===== config.mk =====
export PLATFORM = asap7
export DESIGN_NAME = lut_sweep_eval_flat
export DESIGN_NICKNAME = d
export VERILOG_FILES = /design/src/rtl/lut_sweep_eval_if.sv /design/src/rtl/lut_sweep_eval.sv /design/src/flat_wrapper.sv
export SDC_FILE = /design/constraint.sdc
export NUM_CORES = 1
export LEC_CHECK = 0
export ABC_AREA = 1
export BUFFER_PORTS_ARGS = -buffer_cell BUFx2_ASAP7_75t_R
export CAP_MARGIN = 20
export CORE_ASPECT_RATIO = 1.5
export CORE_MARGIN = 1
export CORE_UTILIZATION = 59
export CORNER = WC
export CTS_CLUSTER_DIAMETER = 40
export CTS_CLUSTER_SIZE = 30
export DETAILED_ROUTE_END_ITERATION = 8
export GPL_ROUTABILITY_DRIVEN = 1
export HOLD_SLACK_MARGIN = 5.0
export PLACE_DENSITY = 0.81
export REMOVE_ABC_BUFFERS = 1
export SLEW_MARGIN = 20
export SYNTH_ARGS = -nofsm -noshare
export SYNTH_HDL_FRONTEND = slang
export SYNTH_SLANG_ARGS = --single-unit

===== constraint.sdc =====
# times in ps, capacitances in fF
create_clock -name clk -period 400 [get_ports clk]
set_input_delay 20 -clock clk [delete_from_list [all_inputs] [get_ports clk]]
set_output_delay 20 -clock clk [all_outputs]
set_load 3 [all_outputs]

===== src/rtl/lut_sweep_eval_if.sv =====
// rtl/lut_sweep_eval_if.sv - control and result bundle for lut_sweep_eval (check signals under LUT_SWEEP_CHECK_EN)
interface lut_sweep_eval_if #(
   parameter int N = 4
);
   logic                 tt_load;
   logic                 tt_bit;
   logic                 start;
   logic [N-1:0]         code;
   logic                 v;
   logic                 valid;
   logic                 busy;
   logic                 done;
   logic [N:0]           ones_cnt;
`ifdef LUT_SWEEP_CHECK_EN
   logic [(1<<N)-1:0]    exp_tt;
   logic                 mismatch;
   logic [N-1:0]         fail_code;

   modport master (
      output tt_load, tt_bit, start, exp_tt,
      input  code, v, valid, busy, done, ones_cnt, mismatch, fail_code
   );
   modport slave (
      input  tt_load, tt_bit, start, exp_tt,
      output code, v, valid, busy, done, ones_cnt, mismatch, fail_code
   );
`else
   modport master (
      output tt_load, tt_bit, start,
      input  code, v, valid, busy, done, ones_cnt
   );
   modport slave (
      input  tt_load, tt_bit, start,
      output code, v, valid, busy, done, ones_cnt
   );
`endif
endinterface


===== src/rtl/lut_sweep_eval.sv =====
// rtl/lut_sweep_eval.sv - serial-loaded truth table swept over all input codes (optional checker: LUT_SWEEP_CHECK_EN)
module lut_sweep_eval #(
   parameter int N     = 4,
   parameter int START = 8
) (
   input  logic           clk,
   input  logic           rst_n,
   lut_sweep_eval_if.slave bus
);
   localparam int             TW         = 1 << N;
   localparam logic [N-1:0]   START_CODE = START[N-1:0];
   localparam logic [N:0]     SAMPLES    = TW[N:0];

   typedef enum logic [1:0] {IDLE, RUN, DONE} state_t;

   state_t          state;
   state_t          state_nxt;
   logic [TW-1:0]   tt;
   logic [N-1:0]    code_q;
   logic            v_q;
   logic            valid_q;
   logic            busy_q;
   logic            done_q;
   logic [N:0]      ones_q;
   logic [N:0]      sample_cnt;
   logic            accept;
   logic            last_sample;
   logic [N-1:0]    code_inc;

   // start is only honoured while idle; sample_cnt counts samples already presented
   assign accept      = (state == IDLE) && bus.start;
   assign last_sample = (sample_cnt == SAMPLES);
   assign code_inc    = code_q + N'(1);

   // state register
   always_ff @(posedge clk) begin
      if (!rst_n) state <= IDLE;
      else        state <= state_nxt;
   end

   // next-state: one sweep of 2^N samples, then a single DONE cycle
   always_comb begin
      state_nxt = state;
      case (state)
         IDLE:    if (bus.start) state_nxt = RUN;
         RUN:     if (last_sample) state_nxt = DONE;
         DONE:    state_nxt = IDLE;
         default: state_nxt = IDLE;
      endcase
   end

   // truth-table shift register, MSB first, frozen outside IDLE and on a start cycle
   always_ff @(posedge clk) begin
      if (!rst_n) begin
         tt <= '0;
      end else if ((state == IDLE) && bus.tt_load && !bus.start) begin
         tt <= {tt[TW-2:0], bus.tt_bit};
      end
   end

   // sweep datapath: registered code/v/valid, running count of ones lags one cycle
   always_ff @(posedge clk) begin
      if (!rst_n) begin
         code_q     <= '0;
         v_q        <= 1'b0;
         valid_q    <= 1'b0;
         busy_q     <= 1'b0;
         done_q     <= 1'b0;
         ones_q     <= '0;
         sample_cnt <= '0;
      end else begin
         done_q <= 1'b0;
         if (accept) begin
            code_q     <= START_CODE;
            v_q        <= tt[START_CODE];
            valid_q    <= 1'b1;
            busy_q     <= 1'b1;
            ones_q     <= '0;
            sample_cnt <= (N+1)'(1);
         end else if (state == RUN) begin
            ones_q <= ones_q + {{N{1'b0}}, v_q};
            if (last_sample) begin
               valid_q <= 1'b0;
               busy_q  <= 1'b0;
               done_q  <= 1'b1;
            end else begin
               code_q     <= code_inc;
               v_q        <= tt[code_inc];
               sample_cnt <= sample_cnt + (N+1)'(1);
            end
         end
      end
   end

   assign bus.code     = code_q;
   assign bus.v        = v_q;
   assign bus.valid    = valid_q;
   assign bus.busy     = busy_q;
   assign bus.done     = done_q;
   assign bus.ones_cnt = ones_q;

`ifdef LUT_SWEEP_CHECK_EN
   logic            mismatch_q;
   logic [N-1:0]    fail_code_q;

   // sticky compare against the expected table, remembering the first failing code
   always_ff @(posedge clk) begin
      if (!rst_n) begin
         mismatch_q  <= 1'b0;
         fail_code_q <= '0;
      end else if (accept) begin
         mismatch_q  <= 1'b0;
         fail_code_q <= '0;
      end else if (valid_q && !mismatch_q && (v_q != bus.exp_tt[code_q])) begin
         mismatch_q  <= 1'b1;
         fail_code_q <= code_q;
      end
   end

   assign bus.mismatch  = mismatch_q;
   assign bus.fail_code = fail_code_q;
`endif
endmodule

===== src/flat_wrapper.sv =====
// flat-port wrapper written by rule: the top's interface ports become plain ports
module lut_sweep_eval_flat 
#(
   parameter int N     = 4,
   parameter int START = 8
)
  (clk, rst_n, bus_tt_load, bus_tt_bit, bus_start, bus_code, bus_v, bus_valid, bus_busy, bus_done, bus_ones_cnt);
  lut_sweep_eval_if #(.N(N)) bus_i ();
  input  logic clk;
  input  logic rst_n;
  input wire logic [$bits(bus_i.tt_load)-1:0] bus_tt_load;
  input wire logic [$bits(bus_i.tt_bit)-1:0] bus_tt_bit;
  input wire logic [$bits(bus_i.start)-1:0] bus_start;
  output wire logic [$bits(bus_i.code)-1:0] bus_code;
  output wire logic [$bits(bus_i.v)-1:0] bus_v;
  output wire logic [$bits(bus_i.valid)-1:0] bus_valid;
  output wire logic [$bits(bus_i.busy)-1:0] bus_busy;
  output wire logic [$bits(bus_i.done)-1:0] bus_done;
  output wire logic [$bits(bus_i.ones_cnt)-1:0] bus_ones_cnt;
  assign bus_i.tt_load = bus_tt_load;
  assign bus_i.tt_bit = bus_tt_bit;
  assign bus_i.start = bus_start;
  assign bus_code = bus_i.code;
  assign bus_v = bus_i.v;
  assign bus_valid = bus_i.valid;
  assign bus_busy = bus_i.busy;
  assign bus_done = bus_i.done;
  assign bus_ones_cnt = bus_i.ones_cnt;
  lut_sweep_eval #(.N(N), .START(START)) u_core (.clk(clk), .rst_n(rst_n), .bus(bus_i));
endmodule

===== asap7_excerpts/config.mk =====
# From asap7/config.mk (excerpt)
# A value set with ?= is a default, which the design's own settings replace.
export DONT_USE_CELLS          = *x1p*_ASAP7* *xp*_ASAP7*
export DONT_USE_CELLS          += SDF* ICG*
export IO_PLACER_H             ?= M4
export IO_PLACER_V             ?= M5
export MIN_ROUTING_LAYER       ?= M2
export MIN_CLK_ROUTING_LAYER   ?= M4
export MAX_ROUTING_LAYER       ?= M7

===== asap7_excerpts/tech.lef =====
# From asap7/lef/asap7_tech_1x_201209.lef (excerpt)
LAYER M2
  TYPE ROUTING ;
  DIRECTION HORIZONTAL ;
  WIDTH 0.018 ;
  PITCH 0.045 0.036 ;
END M2
LAYER M3
  TYPE ROUTING ;
  DIRECTION VERTICAL ;
  PITCH 0.036 ;
  WIDTH 0.018 ;
END M3
LAYER M4
  TYPE ROUTING ;
  DIRECTION HORIZONTAL ;
  PITCH 0.048 ;
  WIDTH 0.024 ;
END M4
LAYER M5
  TYPE ROUTING ;
  DIRECTION VERTICAL ;
  PITCH 0.048 ;
  WIDTH 0.024 ;
END M5
LAYER M6
  TYPE ROUTING ;
  DIRECTION HORIZONTAL ;
  PITCH 0.064 ;
  WIDTH 0.032 ;
END M6
LAYER M7
  TYPE ROUTING ;
  DIRECTION VERTICAL ;
  PITCH 0.064 ;
  WIDTH 0.032 ;
  TYPE ROUTING ;
  DIRECTION VERTICAL ;
END M7
# From asap7/lef/asap7sc7p5t_28_R_1x_220121a.lef (excerpt)
SITE asap7sc7p5t
  CLASS CORE ;
  SIZE 0.054 BY 0.270 ;
END asap7sc7p5t

===== asap7_excerpts/setRC.tcl =====
# From asap7/setRC.tcl (excerpt)
# kohm/um and fF/um, for estimates until the routed wires are extracted.
set_layer_rc -layer M2 -resistance 4.62311E-02 -capacitance 1.84542E-01
set_layer_rc -layer M3 -resistance 3.63251E-02 -capacitance 1.53955E-01
set_layer_rc -layer M4 -resistance 2.03083E-02 -capacitance 1.89434E-01
set_layer_rc -layer M5 -resistance 1.93005E-02 -capacitance 1.71593E-01
set_layer_rc -layer M6 -resistance 1.18619E-02 -capacitance 1.76146E-01
set_layer_rc -layer M7 -resistance 1.25311E-02 -capacitance 1.47030E-01
set_wire_rc -signal -resistance 3.23151E-02 -capacitance 1.73323E-01
set_wire_rc -clock -resistance 5.13971E-02 -capacitance 1.44549E-01

===== asap7_excerpts/cells.lib =====
/* An excerpt, not the whole library; the values are those that the flow read. It holds, for a
   selection of cell families, the type with the most instances after synthesis of the first run.
   Some cells of the worst setup path after synthesis of the first run are included. Delay tables
   are given for some arcs of that path, cut to the rows and columns near its slews and loads. Units
   and nominal conditions, the same in each file, are given once. Other cells, attributes and tables
   are omitted. */
/* asap7/lib/NLDM/asap7sc7p5t_INVBUF_RVT_SS_nldm_220122.lib.gz */
library (asap7sc7p5t_INVBUF_RVT_SS_nldm_211120) {
  delay_model : table_lookup;
  capacitive_load_unit (1,ff);
  leakage_power_unit : "1pW";
  time_unit : "1ps";
  voltage_unit : "1V";
  nom_temperature : 100;
  nom_voltage : 0.63;
  operating_conditions (PVT_0P63V_100C) {
    process : 1;
    temperature : 100;
    voltage : 0.63;
  }
  lu_table_template (delay_template_7x7_x1) {
    variable_1 : input_net_transition;
    variable_2 : total_output_net_capacitance;
  }
  cell (INVx1_ASAP7_75t_R) {
    area : 0.04374;
    leakage_power () {
      value : 707.158;
    }
    pin (Y) {
      direction : output;
      function : "!A";
    }
    pin (A) {
      direction : input;
      capacitance : 0.578766;
      rise_capacitance : 0.578766;
      fall_capacitance : 0.578112;
    }
  }
  cell (INVx2_ASAP7_75t_R) {
    area : 0.05832;
    pin (Y) {
      direction : output;
      function : "!A";
      timing () {
        related_pin : "A";
        timing_sense : negative_unate;
        timing_type : combinational;
        cell_fall (delay_template_7x7_x1) {
          index_1 ("40, 80, 160");
          index_2 ("1.44, 2.88, 5.76");
          values ( \
            "17.0873, 22.8326, 31.5101", \
            "23.0666, 31.2309, 43.3065", \
            "31.041, 42.288, 59.2652" \
          );
        }
      }
    }
    pin (A) {
      direction : input;
      capacitance : 1.10936;
      rise_capacitance : 1.10936;
      fall_capacitance : 1.10765;
    }
  }
}
/* asap7/lib/NLDM/asap7sc7p5t_SEQ_RVT_SS_nldm_220123.lib */
library (asap7sc7p5t_SEQ_RVT_SS_nldm_220123) {
  lu_table_template (delay_template_7x7) {
    variable_1 : input_net_transition;
    variable_2 : total_output_net_capacitance;
  }
  cell (DFFHQNx1_ASAP7_75t_R) {
    area : 0.2916;
    leakage_power () {
      value : 3148.24;
    }
    pin (QN) {
      direction : output;
      function : "IQN";
      timing () {
        related_pin : "CLK";
        timing_sense : non_unate;
        timing_type : rising_edge;
        cell_rise (delay_template_7x7) {
          index_1 ("5, 10");
          index_2 ("0.72, 1.44, 2.88, 5.76");
          values ( \
            "68.8935, 76.5347, 89.0468, 110.158", \
            "70.7005, 78.3365, 90.8545, 111.962" \
          );
        }
      }
    }
    pin (CLK) {
      direction : input;
      capacitance : 0.446638;
      rise_capacitance : 0.446567;
      fall_capacitance : 0.446638;
    }
    pin (D) {
      direction : input;
      capacitance : 0.524726;
      rise_capacitance : 0.524726;
      fall_capacitance : 0.518657;
    }
    ff (IQN,IQNN) {
      clocked_on : "CLK";
      next_state : "!D";
    }
  }
}
/* asap7/lib/NLDM/asap7sc7p5t_SIMPLE_RVT_SS_nldm_211120.lib.gz */
library (asap7sc7p5t_SIMPLE_RVT_SS_nldm_211120) {
  lu_table_template (delay_template_7x7_x1) {
    variable_1 : input_net_transition;
    variable_2 : total_output_net_capacitance;
  }
  cell (AND3x4_ASAP7_75t_R) {
    area : 0.20412;
    pin (Y) {
      direction : output;
      function : "(A * B * C)";
      timing () {
        related_pin : "A";
        timing_sense : positive_unate;
        timing_type : combinational;
        cell_rise (delay_template_7x7_x1) {
          index_1 ("20, 40, 80");
          index_2 ("2.88, 5.76");
          values ( \
            "40.7052, 47.2718", \
            "46.9814, 53.5796", \
            "57.0267, 63.645" \
          );
        }
      }
    }
    pin (A) {
      direction : input;
      capacitance : 0.929651;
      rise_capacitance : 0.929185;
      fall_capacitance : 0.929651;
    }
    pin (B) {
      direction : input;
      capacitance : 0.88764;
      rise_capacitance : 0.88764;
      fall_capacitance : 0.854746;
    }
    pin (C) {
      direction : input;
      capacitance : 0.919501;
      rise_capacitance : 0.919501;
      fall_capacitance : 0.884543;
    }
  }
  cell (NAND2x1_ASAP7_75t_R) {
    area : 0.08748;
    leakage_power () {
      value : 1019.9;
    }
    pin (Y) {
      direction : output;
      function : "(!A) + (!B)";
      timing () {
        related_pin : "B";
        timing_sense : negative_unate;
        timing_type : combinational;
        cell_fall (delay_template_7x7_x1) {
          index_1 ("10, 20");
          index_2 ("1.44, 2.88, 5.76");
          values ( \
            "13.9157, 20.2713, 32.9274", \
            "17.3212, 23.6727, 36.3268" \
          );
        }
      }
    }
    pin (A) {
      direction : input;
      capacitance : 0.924899;
      rise_capacitance : 0.924899;
      fall_capacitance : 0.89242;
    }
    pin (B) {
      direction : input;
      capacitance : 0.924444;
      rise_capacitance : 0.924352;
      fall_capacitance : 0.924444;
    }
  }
  cell (NOR2x2_ASAP7_75t_R) {
    area : 0.1458;
    pin (Y) {
      direction : output;
      function : "(!A * !B)";
      timing () {
        related_pin : "B";
        timing_sense : negative_unate;
        timing_type : combinational;
        cell_rise (delay_template_7x7_x1) {
          index_1 ("20, 40");
          index_2 ("5.76, 11.52");
          values ( \
            "30.8185, 49.2726", \
            "37.1449, 55.6709" \
          );
        }
      }
    }
    pin (A) {
      direction : input;
      capacitance : 1.81013;
      rise_capacitance : 1.75854;
      fall_capacitance : 1.81013;
    }
    pin (B) {
      direction : input;
      capacitance : 1.92722;
      rise_capacitance : 1.92722;
      fall_capacitance : 1.9247;
    }
  }
}

# ---- Yosys cells after proc, flatten, opt, wreduce, memory -nomap -nowiden
# Cells that the tools add are included.
dict set report op_classes {
  addsub 3
  magnitude_cmp 1
  eq_ne 5
  mux 18
  n_bitwise 3
  n_reduce_logical 13
}
# op n
set ops {}
lappend ops {{4-bit 2-to-1 mux} 3}
lappend ops {{1-bit 2-to-1 mux} 11}
lappend ops {{2-bit AND reduction} 4}
lappend ops {{5-bit by 1-bit adder with 5-bit output} 1}
lappend ops {{5-bit by 1-bit adder with 5-bit output (second input constant)} 1}
lappend ops {{5-bit equality test (second input constant)} 1}
lappend ops {{4-bit by 5-bit less-than comparator with 1-bit output (second input constant)} 1}
lappend ops {{4-bit by 1-bit adder with 4-bit output (second input constant)} 1}
lappend ops {{1-bit binary-select mux with 4-bit select} 1}
lappend ops {{2-bit 2-to-1 mux} 2}
lappend ops {{2-bit by 1-bit inequality test with 1-bit output (second input constant)} 2}
lappend ops {{2-bit one-hot mux with 2 select lines} 1}
lappend ops {{2-bit nonzero test} 2}
lappend ops {{1-bit logical AND} 3}
lappend ops {{1-bit inverter} 3}
lappend ops {{3-bit OR reduction} 1}
lappend ops {{2-bit by 1-bit equality test with 1-bit output (second input constant)} 1}
lappend ops {{2-bit zero test} 1}
lappend ops {{2-bit inequality test (second input constant)} 1}
lappend ops {{2-bit OR reduction} 1}
lappend ops {{1-bit zero test} 1}
dict set report totals {
  register_bits 35
  elab_cells 53
}

# ---- Logic depth before layout (Yosys ltp)
# Gate-level depths: netlist of the first run.
dict set report depth {
  word_depth 6
  depth_mapped 8
  ltp_nobuf 7
}

# ---- Worst setup path before layout of the first run
# OpenSTA, ideal clock, no wires.
dict set report synth_path {
  kind {register to register}
  from {register u_core.state[1]}
  to {register u_core.ones_q[4], in the netlist u_core.bus.ones_cnt[4]}
  setup_time_ps 30.0
  arrival_time_ps 306.6
  slack_ps 63.4
  stages_incl_launch_ff 8
  synth_period_minus_slack_ps 336.6
  path_cell_list {DFFHQNx1 > INVx2 > NOR2x2 > AND3x1 > AND3x4 > NAND2x1 > AND2x2 > NOR2x2}
}
dict set report synth_between {
  elab_chain_cells 3
  elab_cells_between_ends 4
  cone_classes {eq/ne: 1; reduce/logical: 3}
}
# item line
set synth_lines {}
lappend synth_lines {{start: declaration} lut_sweep_eval.sv:16} ;# state_t state;
lappend synth_lines {{start signal: assignment} lut_sweep_eval.sv:38} ;# else state <= state_nxt;
lappend synth_lines {{2-bit zero test} lut_sweep_eval.sv:31} ;# assign accept = (state == IDLE) && bus.start;
lappend synth_lines {{1-bit logical AND} lut_sweep_eval.sv:31}
lappend synth_lines {{2-bit OR reduction (no source line)} --}
lappend synth_lines {{end signal: assignment} lut_sweep_eval.sv:81} ;# ones_q <= ones_q + {{N{1'b0}}, v_q};
lappend synth_lines {{end: declaration} lut_sweep_eval.sv:24} ;# logic [N:0] ones_q;
# Several ways; a longest one is shown, not always the timed one.
# A chain may end at the register's enable or synchronous reset.

# ---- Worst setup path after layout of the first run
dict set report layout_path {
  from {register u_core.code_q[1], in the netlist u_core.bus.code[1]}
  to {register u_core.v_q, in the netlist u_core.bus.v}
}
dict set report layout_between {
  elab_chain_cells 6
}
# item line
set layout_lines {}
lappend layout_lines {{start: declaration} lut_sweep_eval.sv:19} ;# logic [N-1:0] code_q;
lappend layout_lines {{start signal: assignment} lut_sweep_eval.sv:87} ;# code_q <= code_inc;
lappend layout_lines {{4-bit by 1-bit adder with 4-bit output} lut_sweep_eval.sv:33} ;# assign code_inc = code_q + N'(1);
lappend layout_lines {{1-bit binary-select mux with 4-bit select} lut_sweep_eval.sv:88} ;# v_q <= tt[code_inc];
lappend layout_lines {{1-bit 2-to-1 mux (implied by the code)} lut_sweep_eval.sv:88}
lappend layout_lines {{1-bit 2-to-1 mux} lut_sweep_eval.sv:82} ;# if (last_sample) begin
lappend layout_lines {{1-bit 2-to-1 mux} lut_sweep_eval.sv:80} ;# end else if (state == RUN) begin
lappend layout_lines {{1-bit 2-to-1 mux} lut_sweep_eval.sv:73} ;# if (accept) begin
lappend layout_lines {{end signal: assignment} lut_sweep_eval.sv:75} ;# v_q <= tt[START_CODE];
lappend layout_lines {{end signal: assignment} lut_sweep_eval.sv:88}
lappend layout_lines {{end: declaration} lut_sweep_eval.sv:20} ;# logic v_q;
# No other way between the ends. The select of a mux whose other input is x is not followed.

# ---- Cells and area after synthesis of the first run, for the excerpt's cell types
# lib_cell n total_area_um2
set synth_cell_usage {}
lappend synth_cell_usage {NAND2x1 41 3.587}
lappend synth_cell_usage {DFFHQNx1 35 10.206}
lappend synth_cell_usage {INVx1 35 1.531}
lappend synth_cell_usage {INVx2 5 0.292}
lappend synth_cell_usage {NOR2x2 3 0.437}
lappend synth_cell_usage {AND3x4 2 0.408}
lappend synth_cell_usage {{other types (19)} 102 10.906}
lappend synth_cell_usage {{all cells} 223 27.367}

# ---- Cell delays on the worst setup path before layout of the first run
# OpenSTA, ideal clock, no wires.
dict set report synth_launch {
  kind {register to register}
  launch_clk_at_ps 0.0
}
# lib_cell pins edges in_slew_ps fanout load_cap_fF cell_delay_ps
set synth_path_arcs {}
lappend synth_path_arcs {DFFHQNx1 CLK->QN rise->rise 0.0 3 2.10 80.5}
lappend synth_path_arcs {INVx2 A->Y rise->fall 48.2 1 1.92 20.4}
lappend synth_path_arcs {NOR2x2 B->Y fall->rise 21.0 8 6.43 33.3}
lappend synth_path_arcs {AND3x1 A->Y rise->rise 57.1 3 2.00 56.0}
lappend synth_path_arcs {AND3x4 A->Y rise->rise 38.3 2 1.88 44.2}
lappend synth_path_arcs {NAND2x1 B->Y rise->fall 19.9 3 1.86 19.1}
lappend synth_path_arcs {AND2x2 B->Y fall->fall 29.8 1 1.81 38.4}
lappend synth_path_arcs {NOR2x2 A->Y fall->rise 17.9 1 0.52 14.6}
dict set report synth_path_end {
  arrival_time_ps 306.6
  required_time_ps 370.0
  slack_ps 63.4
}

==> results of run 1 <==
-- cell usage after synthesis (4+ instances only) --
cell                   n
DFFHQNx1_ASAP7_75t_R  35
AND2x2_ASAP7_75t_R     4
AO21x1_ASAP7_75t_R     4
AND3x1_ASAP7_75t_R     8
NOR2x1_ASAP7_75t_R     7
AOI21x1_ASAP7_75t_R   12
INVx1_ASAP7_75t_R     35
OA211x2_ASAP7_75t_R   16
INVx2_ASAP7_75t_R      5
NAND2x1_ASAP7_75t_R   41
OAI21x1_ASAP7_75t_R    8
BUFx2_ASAP7_75t_R     20
OA21x2_ASAP7_75t_R     5
XOR2x2_ASAP7_75t_R     4
-- worst register-to-register path: stages, from the launching register on --
cell                  delay, ps
DFFHQNx1_ASAP7_75t_R        118
NOR2x2_ASAP7_75t_R           52
NAND2x1_ASAP7_75t_R          24
XOR2x2_ASAP7_75t_R           58
INVx2_ASAP7_75t_R            16
AOI21x1_ASAP7_75t_R          21
OAI21x1_ASAP7_75t_R          17
AOI21x1_ASAP7_75t_R          19
BUFx2_ASAP7_75t_R            31
-- layer usage --
| metal | GRT usage (%) | vias up |
|---|---|---|
| M2 | 11.3 | 842 |
| M7 | 0 | - |
| M3 | 14.3 | 37 |
| M4 | 2.68 | 17 |
| M5 | 2.57 | 0 |
| M1 | - | 701 |
| M6 | 0 | 0 |
-- flip-flops by register name (all words and copies together), names as in the netlist --
register and cells:
u_core.bus.v 1, u_core.bus.ones_cnt 5, u_core.sample_cnt 5, u_core.state 2, u_core.bus.code 4, u_core.tt 16
u_core.bus.valid 1, u_core.bus.done 1
-- layout make-up --
type | count | area [um2] | area share, %
clock inverters | 1 | 0.0729 | 0.248
clock buffers | 7 | 0.685 | 2.33
multi-input cells | 123 | 13.0 | 44.3
repair buffers | 24 | 1.75 | 5.96
well taps | 60 | 1.75 | 5.96
flip-flops and latches | 35 | 10.2 | 34.7
inverters | 41 | 1.90 | 6.45
-- final timing paths --
| check | start | endpoint | slack, ps | cells past startpoint |
|---|---|---|---|---|
| max | u_core.bus.code[1]$_SDFFE_PP0P_ | u_core.bus.v$_SDFFE_PN0P_ | 27 | 8 |
| min reg2reg | u_core.bus.ones_cnt[1]$_SDFFE_PP0P_ | u_core.bus.ones_cnt[1]$_SDFFE_PP0P_ | 101 | 2 |
| max reg2reg | u_core.bus.code[1]$_SDFFE_PP0P_ | u_core.bus.v$_SDFFE_PN0P_ | 27 | 8 |
| min | rst_n | u_core.state[0]$_SDFFE_PN0P_ | 18 | 4 |
-- per-stage QoR --
step	hold slack, ps	worst slack [ps]	util (%)
6_report	18.4	27.0	65.8
3_5_place_dp	78.9	51.5	63.5
4_1_cts	8.47	28.4	65.5
2_1_floorplan	20.5	14.0	-
5_1_grt	15.4	13.2	65.8
3_3_place_gp	79.6	57.9	63.5
-- where the power goes --
group          internal [mW]  switching (mW)
clock                 0.0226          0.0278
sequential            0.0863         0.00343
combinational         0.0112          0.0156
-- repair_timing --
item | CTS | global route
endpoints found under the hold margin | 3 | 2
endpoints found under the setup margin | 0 | 0
hold buffers | 2 | 2
-- cells by family after synthesis --
kind of cell / count (synthesis) / share of synthesized area (%)
AND/OR/NAND/NOR: 73 / 26.0
AO/OA/AOI/OAI: 46 / 19.2
XOR/XNOR: 4 / 2.34
flip-flops: 35 / 37.3
buffers and inverters: 65 / 15.1
==> qor.yml, run 1 <==
status:
  status: "complete, no violations"
timing:
  fin_skew_ps: 7.89
  maxSlewViolCount: 0
  worst_slew_margin_rel_pct: 64.7
  setup_viol_count_final: 0
  grt_setup_unrepaired: "false"
  share_of_the_clock_period_used_by_the_worst_path_pct: 93.3
  final.min_clock_period_ps: 373
  finalHoldViolations: 0
  achievable-frequency_ghz: 2.68
  timing.setup.tns_ps: 0
  worst_slew_pin_slew_ps: 113
setup_path:
  timing.critical_path.slowest_cell_delay_ps: 118
  cp_common_cell: "AOI21x1_ASAP7_75t_R"
  critPathTopFamily: "flip-flops"
  critPathMaxFanout: 8
  critical_path_arrival_ps: 433
  timing.critical_path.slowest_stage_cell: "DFFHQNx1_ASAP7_75t_R"
  crit_type: "register to register"
  crit_required_ps: 460
  cp-start-kind: "register"
  critical_path.endpoint_type: "register"
  critical_path_buf_inv_count: 2
  crit_path_cell_trace: "NOR2x2 > NAND2x1 > XOR2x2 > INVx2 > AOI21x1 > OAI21x1 > AOI21x1 > BUFx2"
floorplan:
  coreArea_um2: 44.6
  chipHeight_um: 10.3
  ioPinCount: 18
  die_width_um: 7.56
  floorplan.initialDensity_pct: 61.3
  placement_rows: 30
  die_footprint_um2: 78.2
logic_synthesis:
  synth-seq-cells: 35
  netlist_instances: 223
  ys_types: 25
  proportion_of_register_bits_with_asynchronous_set_or_reset_after_synthesis_pct: 0
  syn_area_um2: 27.4
  synth_area_leader_cell: "DFFHQNx1_ASAP7_75t_R"
  synth_largest_type_area_fraction_pct: 37.3
  synth_top_flop_cell: "DFFHQNx1_ASAP7_75t_R"
  yosys-top-cells-area: "DFFHQNx1_ASAP7_75t_R, NAND2x1_ASAP7_75t_R, OA211x2_ASAP7_75t_R"
  yosys_warnings: 1
  syn_avg_cell_area_um2: 0.123
  synth.yosys.seq_area_share_pct: 37.3
detailed_routing:
  first_pass_iteration_count_of_the_detailed_router: 3
  topRoutingLayerUsed: "M5"
  drt-m2-wl_um: 142
  routed_wire_length_per_instance_um: 1.31
  drt-vias-per-instance: 5.49
  m3_wirelength_um: 205
  detailroute.via_count: 1597
  m4_wirelength_um: 20
  antenna_left: 0
  wirelength_um: 382
  drt_iter0_drc: 6
  dr_drc_count: 0
final_layout:
  drive_above_1_share_pct: 31.6
  design_area_um2: 29.4
  layout_commonest_cell: "NAND2x1_ASAP7_75t_R"
  number_of_nets_in_the_finished_design: 235
  final_cells: 291
  most_frequent_cells_in_the_layout: "NAND2x1_ASAP7_75t_R, INVx1_ASAP7_75t_R, DFFHQNx1_ASAP7_75t_R, BUFx2_ASAP7_75t_R, OA211x2_ASAP7_75t_R"
  num_antenna_cells: 0
  num-fill-cells: 262
  area_growth_syn_to_layout_pct: 7.35
clock_network:
  postCtsSetupBuffers: 0
  cts_tree: "done"
  cts_root_buf: "BUFx2_ASAP7_75t_R"
  h-tree-depth: 2
  clkTransAtPathRegs_ps: 52
  numCtsBuffers: 5
  numClockSinks: 35
  clock_latency_on_the_worst_skew_pair_ps: 79
  number_of_gates_resized_after_cts: 0
  clk_path_buf_depth: 2
power_and_ir_drop:
  power.static_leakage_nw: 338
  power_uw: 167
  pwr_density_cell_nw_per_um2: 5690
  vdd_drop_max_mv: 3.20
placed_design:
  placement.io_buffers: 17
  placed_cells: 279
  postPlaceCellArea_um2: 28.3
  finalWeightedCongestion: 0.526
  hpwl_um: 296
hold_path:
  hp-class: "primary input to register"
global_routing:
  first_global_vias: 1654
  grt_start_max_net_pins: 33
  global_route_wire_length_before_repair_um: 656
  total_global_route_track_usage_pct: 6.40
  grt_overflow_total: 0
run:
  timing.max_cap.violations: 0
Note: power is estimated with default switching activity, not from simulation.
==> run 2, diff against run 1 <==
- CORE_UTILIZATION: 59 -> 64
- PLACE_DENSITY: 0.81 -> 0.86
- clock period: 400 -> 440 ps (I/O delays scaled with it)
==> run 2 against run 1 <==
  * Flip-flop and latch count unchanged
  * Critical path depth did not move
  * Fmax is 1.2% lower
  * Non-clock buffer count fell by 2
  * First-iteration DRC count rose to 4.7 times the previous value
  * Die area down 6.0%
  * Count of clock-buffer cells in the layout unchanged
  * Design area decreased by 0.94%
  * Critical path type unchanged
  * Largest cell class unchanged
  * Highest routed layer unchanged
==> qor.yml, run 2 (same netlist as run 1, synthesis figures left out) <==
timing:
  final.min_clock_period_ps: 377
  maxSlewViolCount: 0
  grt_setup_unrepaired: "false"
  worst_slack_ps: 62.6
  setup_viol_count_final: 0
  share_of_the_clock_period_used_by_the_worst_path_pct: 85.8
  worst_slew_pin_slew_ps: 117
  timing.setup.tns_ps: 0
  worst_slew_margin_rel_pct: 63.5
  achievable-frequency_ghz: 2.65
  tightest_hold_margin_ps: 11.6
  fin_skew_ps: 8.22
  finalHoldViolations: 0
global_routing:
  grt_overflow_total: 0
  first_global_vias: 1636
  global_route_wire_length_before_repair_um: 666
  grt_start_max_net_pins: 33
  total_global_route_track_usage_pct: 7.12
floorplan:
  die_footprint_um2: 73.5
  chipHeight_um: 10.0
  placement_rows: 29
  coreArea_um2: 41.4
  die_width_um: 7.34
  floorplan.initialDensity_pct: 66.0
  ioPinCount: 18
setup_path:
  critical_path_arrival_ps: 437
  crit_type: "register to register"
  timing.critical_path.slowest_cell_delay_ps: 117
  timing.critical_path.slowest_stage_cell: "DFFHQNx1_ASAP7_75t_R"
  cp_common_cell: "AOI21x1_ASAP7_75t_R"
  critical_path.endpoint_type: "register"
  cp-start-kind: "register"
  crit_path_cell_trace: "NOR2x2 > NAND2x1 > XOR2x2 > INVx2 > AOI21x1 > OAI21x1 > AOI21x1 > BUFx2"
  critPathMaxFanout: 8
  crit_required_ps: 499
final_layout:
  design_area_um2: 29.1
  largest_register_ff_count: 16
  final_cells: 286
  most_frequent_cells_in_the_layout: "NAND2x1_ASAP7_75t_R, INVx1_ASAP7_75t_R, DFFHQNx1_ASAP7_75t_R, BUFx2_ASAP7_75t_R, OA211x2_ASAP7_75t_R"
  number_of_nets_in_the_finished_design: 233
  multiInputGateArea_um2: 13.0
  num_antenna_cells: 0
  layout_commonest_cell: "NAND2x1_ASAP7_75t_R"
  area_growth_syn_to_layout_pct: 6.34
  drive_above_1_share_pct: 30.7
  sequential_cell_area_um2: 10.2
  postLayoutCoreUtil_pct: 70.2
  num-fill-cells: 233
  regMostFlops: "u_core.tt"
detailed_routing:
  wirelength_um: 382
  drt-vias-per-instance: 5.68
  drt_iter0_drc: 28
  dr_drc_count: 0
  routed_wire_length_per_instance_um: 1.34
  detailroute.via_count: 1624
  m4_wirelength_um: 16
  antenna_left: 0
  m3_wirelength_um: 216
  first_pass_iteration_count_of_the_detailed_router: 3
  drt-m2-wl_um: 137
clock_network:
  postCtsSetupBuffers: 0
  cts_root_buf: "BUFx2_ASAP7_75t_R"
  cts_tree: "done"
  clk_path_buf_depth: 2
  numClockSinks: 35
  h-tree-depth: 2
  clkTransAtPathRegs_ps: 51
  numCtsBuffers: 5
  clock_latency_on_the_worst_skew_pair_ps: 77
power_and_ir_drop:
  pwr_density_cell_nw_per_um2: 5140
  power.static_leakage_nw: 335
  vdd_drop_max_mv: 2.34
  power_uw: 150
placed_design:
  finalWeightedCongestion: 0.569
  postPlaceCellArea_um2: 28.3
  placement.io_buffers: 17
  dp_slack_ps: 93.2
  placed_cells: 277
  hpwl_um: 296
run:
  timing.max_cap.violations: 0
status:
  status: "complete, no violations"
hold_path:
  hp-class: "primary input to register"
## run 2: layout make-up
cell class	instances	share of cell area (%)
multi-input cells	123	44.7
inverters	41	6.51
well taps	58	5.81
repair buffers	22	5.51
flip-flops and latches	35	35.1
clock buffers	7	2.35
## run 2: repair_timing
| item | 4_1_cts | 5_1_grt |
|---|---|---|
| resized for setup | 0 | 0 |
| endpoints found under the hold margin | 3 | 0 |
| hold buffers | 2 | 0 |
## run 2: final timing paths
| check | startpoint | to | slack, ps | depth (start not counted) |
|---|---|---|---|---|
| max | u_core.bus.code[1]$_SDFFE_PP0P_ | u_core.bus.v$_SDFFE_PN0P_ | 63 | 8 |
| max reg2reg | u_core.bus.code[1]$_SDFFE_PP0P_ | u_core.bus.v$_SDFFE_PN0P_ | 63 | 8 |
| min | bus_tt_bit | u_core.tt[0]$_SDFFE_PN0P_ | 12 | 4 |
| min reg2reg | u_core.bus.ones_cnt[1]$_SDFFE_PP0P_ | u_core.bus.ones_cnt[1]$_SDFFE_PP0P_ | 100 | 2 |
## run 2: routing by layer
layer  share of wire, %  GRT usage, %
M7                    0             0
M6                    0             0
M5                  3.1          2.49
M4                  4.2          2.88
M3                   57          16.6
M2                   36          12.1
## run 2: report_power, final
part	internal, mW	switching, mW
combinational	0.00999	0.0143
clock	0.0197	0.0238
sequential	0.0785	0.00305
## run 2: critical path: cells and delay by family, from the launching register on
family | cells | cell delay (ps)
AND/OR/NAND/NOR | 2 | 78
flip-flops | 1 | 117
buffers and inverters | 2 | 48
AO/OA/AOI/OAI | 3 | 57
XOR/XNOR | 1 | 59
==> run 3, diff against run 2 <==
==> constraint.sdc (replaced) <==
# times in ps, capacitances in fF
create_clock -name clk -period 440 [get_ports clk]
set_input_delay 66 -clock clk [delete_from_list [all_inputs] [get_ports clk]]
set_output_delay 66 -clock clk [all_outputs]
set_load 3 [all_outputs]
==> run 3 against run 2 <==
  * Sequential power about the same
  * Clock power rose by 5.1%
  * Register-to-register slack improved by 20 ps
  * First-iteration DRC count grew 21%
  * Hold slack improved by 23 ps
  * Wire length decreased by 1.3%
  * Cell count down 0.35%
  * Design area shrank 0.25%
  * Worst setup slack better by 20 ps
  * Sequential share of layout area is 0.088 points higher
  * Power grew 1.2%
  * Count of clock-buffer cells in the layout unchanged
==> qor.yml, run 3 (same netlist as run 1, synthesis figures left out) <==
run:
  timing.max_cap.violations: 0
setup_path:
  timing.reg2reg.worst_path_depth: 7
  crit_path_cell_trace: "INVx2 > NOR2x2 > AND3x1 > AND3x4 > NAND2x1 > AND2x2 > NOR2x2"
  crit_path_cell_count: 7
  timing.critical_path.slowest_cell_delay_ps: 100
  cp-start-kind: "register"
  critical_path.endpoint_type: "register"
  crit_required_ps: 497
  worstSetupStartpoint: "u_core.state[1]$_SDFFE_PN0P_"
  critPathMaxFanout: 8
  worstSetupEndpoint: "u_core.bus.ones_cnt[4]$_SDFFE_PP0P_"
  critical_path_buf_inv_count: 1
  critical_path_arrival_ps: 414
  cp_common_cell: "NOR2x2_ASAP7_75t_R"
  crit_type: "register to register"
  r2r_start: "u_core.state[1]$_SDFFE_PN0P_"
  r2r-end: "u_core.bus.ones_cnt[4]$_SDFFE_PP0P_"
  critPathTopFamily: "simple AND/OR/NAND/NOR gates"
  timing.critical_path.slowest_stage_cell: "DFFHQNx1_ASAP7_75t_R"
  timing.reg2reg.setup_slack_ps: 82
clock_network:
  cts_tree: "done"
  postCtsSetupBuffers: 0
  clock_latency_on_the_worst_skew_pair_ps: 79
  cts_root_buf: "BUFx2_ASAP7_75t_R"
  h-tree-depth: 2
  number_of_gates_resized_after_cts: 0
  numCtsBuffers: 5
  numClockSinks: 35
  cts_hold_buffers: 0
  clkTransAtPathRegs_ps: 53
  clk_path_buf_depth: 2
global_routing:
  first_global_vias: 1603
  grt_start_max_net_pins: 33
  total_global_route_track_usage_pct: 6.89
  grt_overflow_total: 0
  global_route_wire_length_before_repair_um: 641
power_and_ir_drop:
  vdd_drop_max_mv: 2.92
  pwr_density_cell_nw_per_um2: 5220
  power.static_leakage_nw: 333
  power_uw: 152
placed_design:
  placed_cells: 277
  placement.io_buffers: 17
  postPlaceCellArea_um2: 28.3
  finalWeightedCongestion: 0.577
  hpwl_um: 295
detailed_routing:
  drt_iter0_drc: 34
  routed_wire_length_per_instance_um: 1.32
  wirelength_um: 377
  drt-m2-wl_um: 141
  first_pass_iteration_count_of_the_detailed_router: 2
  m4_wirelength_um: 15
  dr_drc_count: 0
  m3_wirelength_um: 206
  drt-vias-per-instance: 5.60
  detailroute.via_count: 1597
  antenna_left: 0
timing:
  achievable-frequency_ghz: 2.80
  share_of_the_clock_period_used_by_the_worst_path_pct: 81.3
  maxSlewViolCount: 0
  fin_skew_ps: 7.70
  final.min_clock_period_ps: 358
  tightest_hold_margin_ps: 34.2
  finalHoldViolations: 0
  timing.setup.tns_ps: 0
  worst_slew_pin_slew_ps: 111
  worst_slew_margin_rel_pct: 65.4
  grt_setup_unrepaired: "false"
  setup_viol_count_final: 0
final_layout:
  num_antenna_cells: 0
  most_frequent_cells_in_the_layout: "NAND2x1_ASAP7_75t_R, INVx1_ASAP7_75t_R, DFFHQNx1_ASAP7_75t_R, BUFx2_ASAP7_75t_R, OA211x2_ASAP7_75t_R"
  num-fill-cells: 235
  drive_above_1_share_pct: 30.4
  layout_commonest_cell: "NAND2x1_ASAP7_75t_R"
  design_area_um2: 29.0
  area_growth_syn_to_layout_pct: 6.07
  number_of_nets_in_the_finished_design: 231
  largest_register_ff_count: 16
  final_cells: 285
  regMostFlops: "u_core.tt"
floorplan:
  coreArea_um2: 41.4
  die_footprint_um2: 73.5
  chipHeight_um: 10.0
  ioPinCount: 18
  floorplan.initialDensity_pct: 66.0
  placement_rows: 29
  die_width_um: 7.34
hold_path:
  holdPathStages: 3
  hp-class: "primary input to register"
status:
  status: "complete, no violations"
[run 3: layout make-up]
type | instances | area (um2) | area share [%]
clock inverters | 1 | 0.0729 | 0.251
flip-flops and latches | 35 | 10.2 | 35.2
well taps | 58 | 1.69 | 5.83
clock buffers | 7 | 0.685 | 2.36
inverters | 41 | 1.90 | 6.53
multi-input cells | 123 | 13.0 | 44.9
repair buffers | 20 | 1.46 | 5.02
[run 3: report_power, final]
part / switching (mW) / internal (mW) / total (mW)
Sequential: 0.00304 / 0.0785 / 0.0816
Clock: 0.0252 / 0.0205 / 0.0457
Combinational: 0.0141 / 0.00980 / 0.0242
[run 3: worst min-delay path, stage by stage]
cell and delay, ps:
BUFx2_ASAP7_75t_R 25, INVx1_ASAP7_75t_R 31, AOI21x1_ASAP7_75t_R 19
[run 3: worst min-delay path by stage]
| stage | startpoint | endpoint | slack, ps |
|---|---|---|---|
| detailed placement | u_core.bus.ones_cnt[1]$_SDFFE_PP0P_ | u_core.bus.ones_cnt[1]$_SDFFE_PP0P_ | 100 |
| CTS | rst_n | u_core.bus.v$_SDFFE_PN0P_ | 32 |
| finish | rst_n | u_core.bus.v$_SDFFE_PN0P_ | 34 |
| global placement | u_core.bus.ones_cnt[1]$_SDFFE_PP0P_ | u_core.bus.ones_cnt[1]$_SDFFE_PP0P_ | 98 |
| floorplan | rst_n | u_core.sample_cnt[0]$_SDFFE_PN0P_ | 67 |
| global route | rst_n | u_core.bus.v$_SDFFE_PN0P_ | 32 |
[run 3: routing by layer]
| metal | up-vias | GRT usage, % | share of wire, % |
|---|---|---|---|
| M1 | 693 | - | - |
| M2 | 851 | 12.2 | 37 |
| M3 | 38 | 15.8 | 55 |
| M4 | 15 | 2.24 | 4.0 |
| M5 | 0 | 2.78 | 3.4 |
| M6 | 0 | 0 | 0 |
| M7 | - | 0 | 0 |
[run 3: metrics by stage]
| step | utilization (%) | setup slack [ps] |
|---|---|---|
| 3_5_place_dp | 68.2 | 91.9 |
| 4_1_cts | 70.1 | 82.6 |
| 5_1_grt | 70.1 | 71.2 |
| 2_1_floorplan | - | 54.0 |
| 3_3_place_gp | 68.2 | 97.8 |
| 6_report | 70.1 | 82.5 |
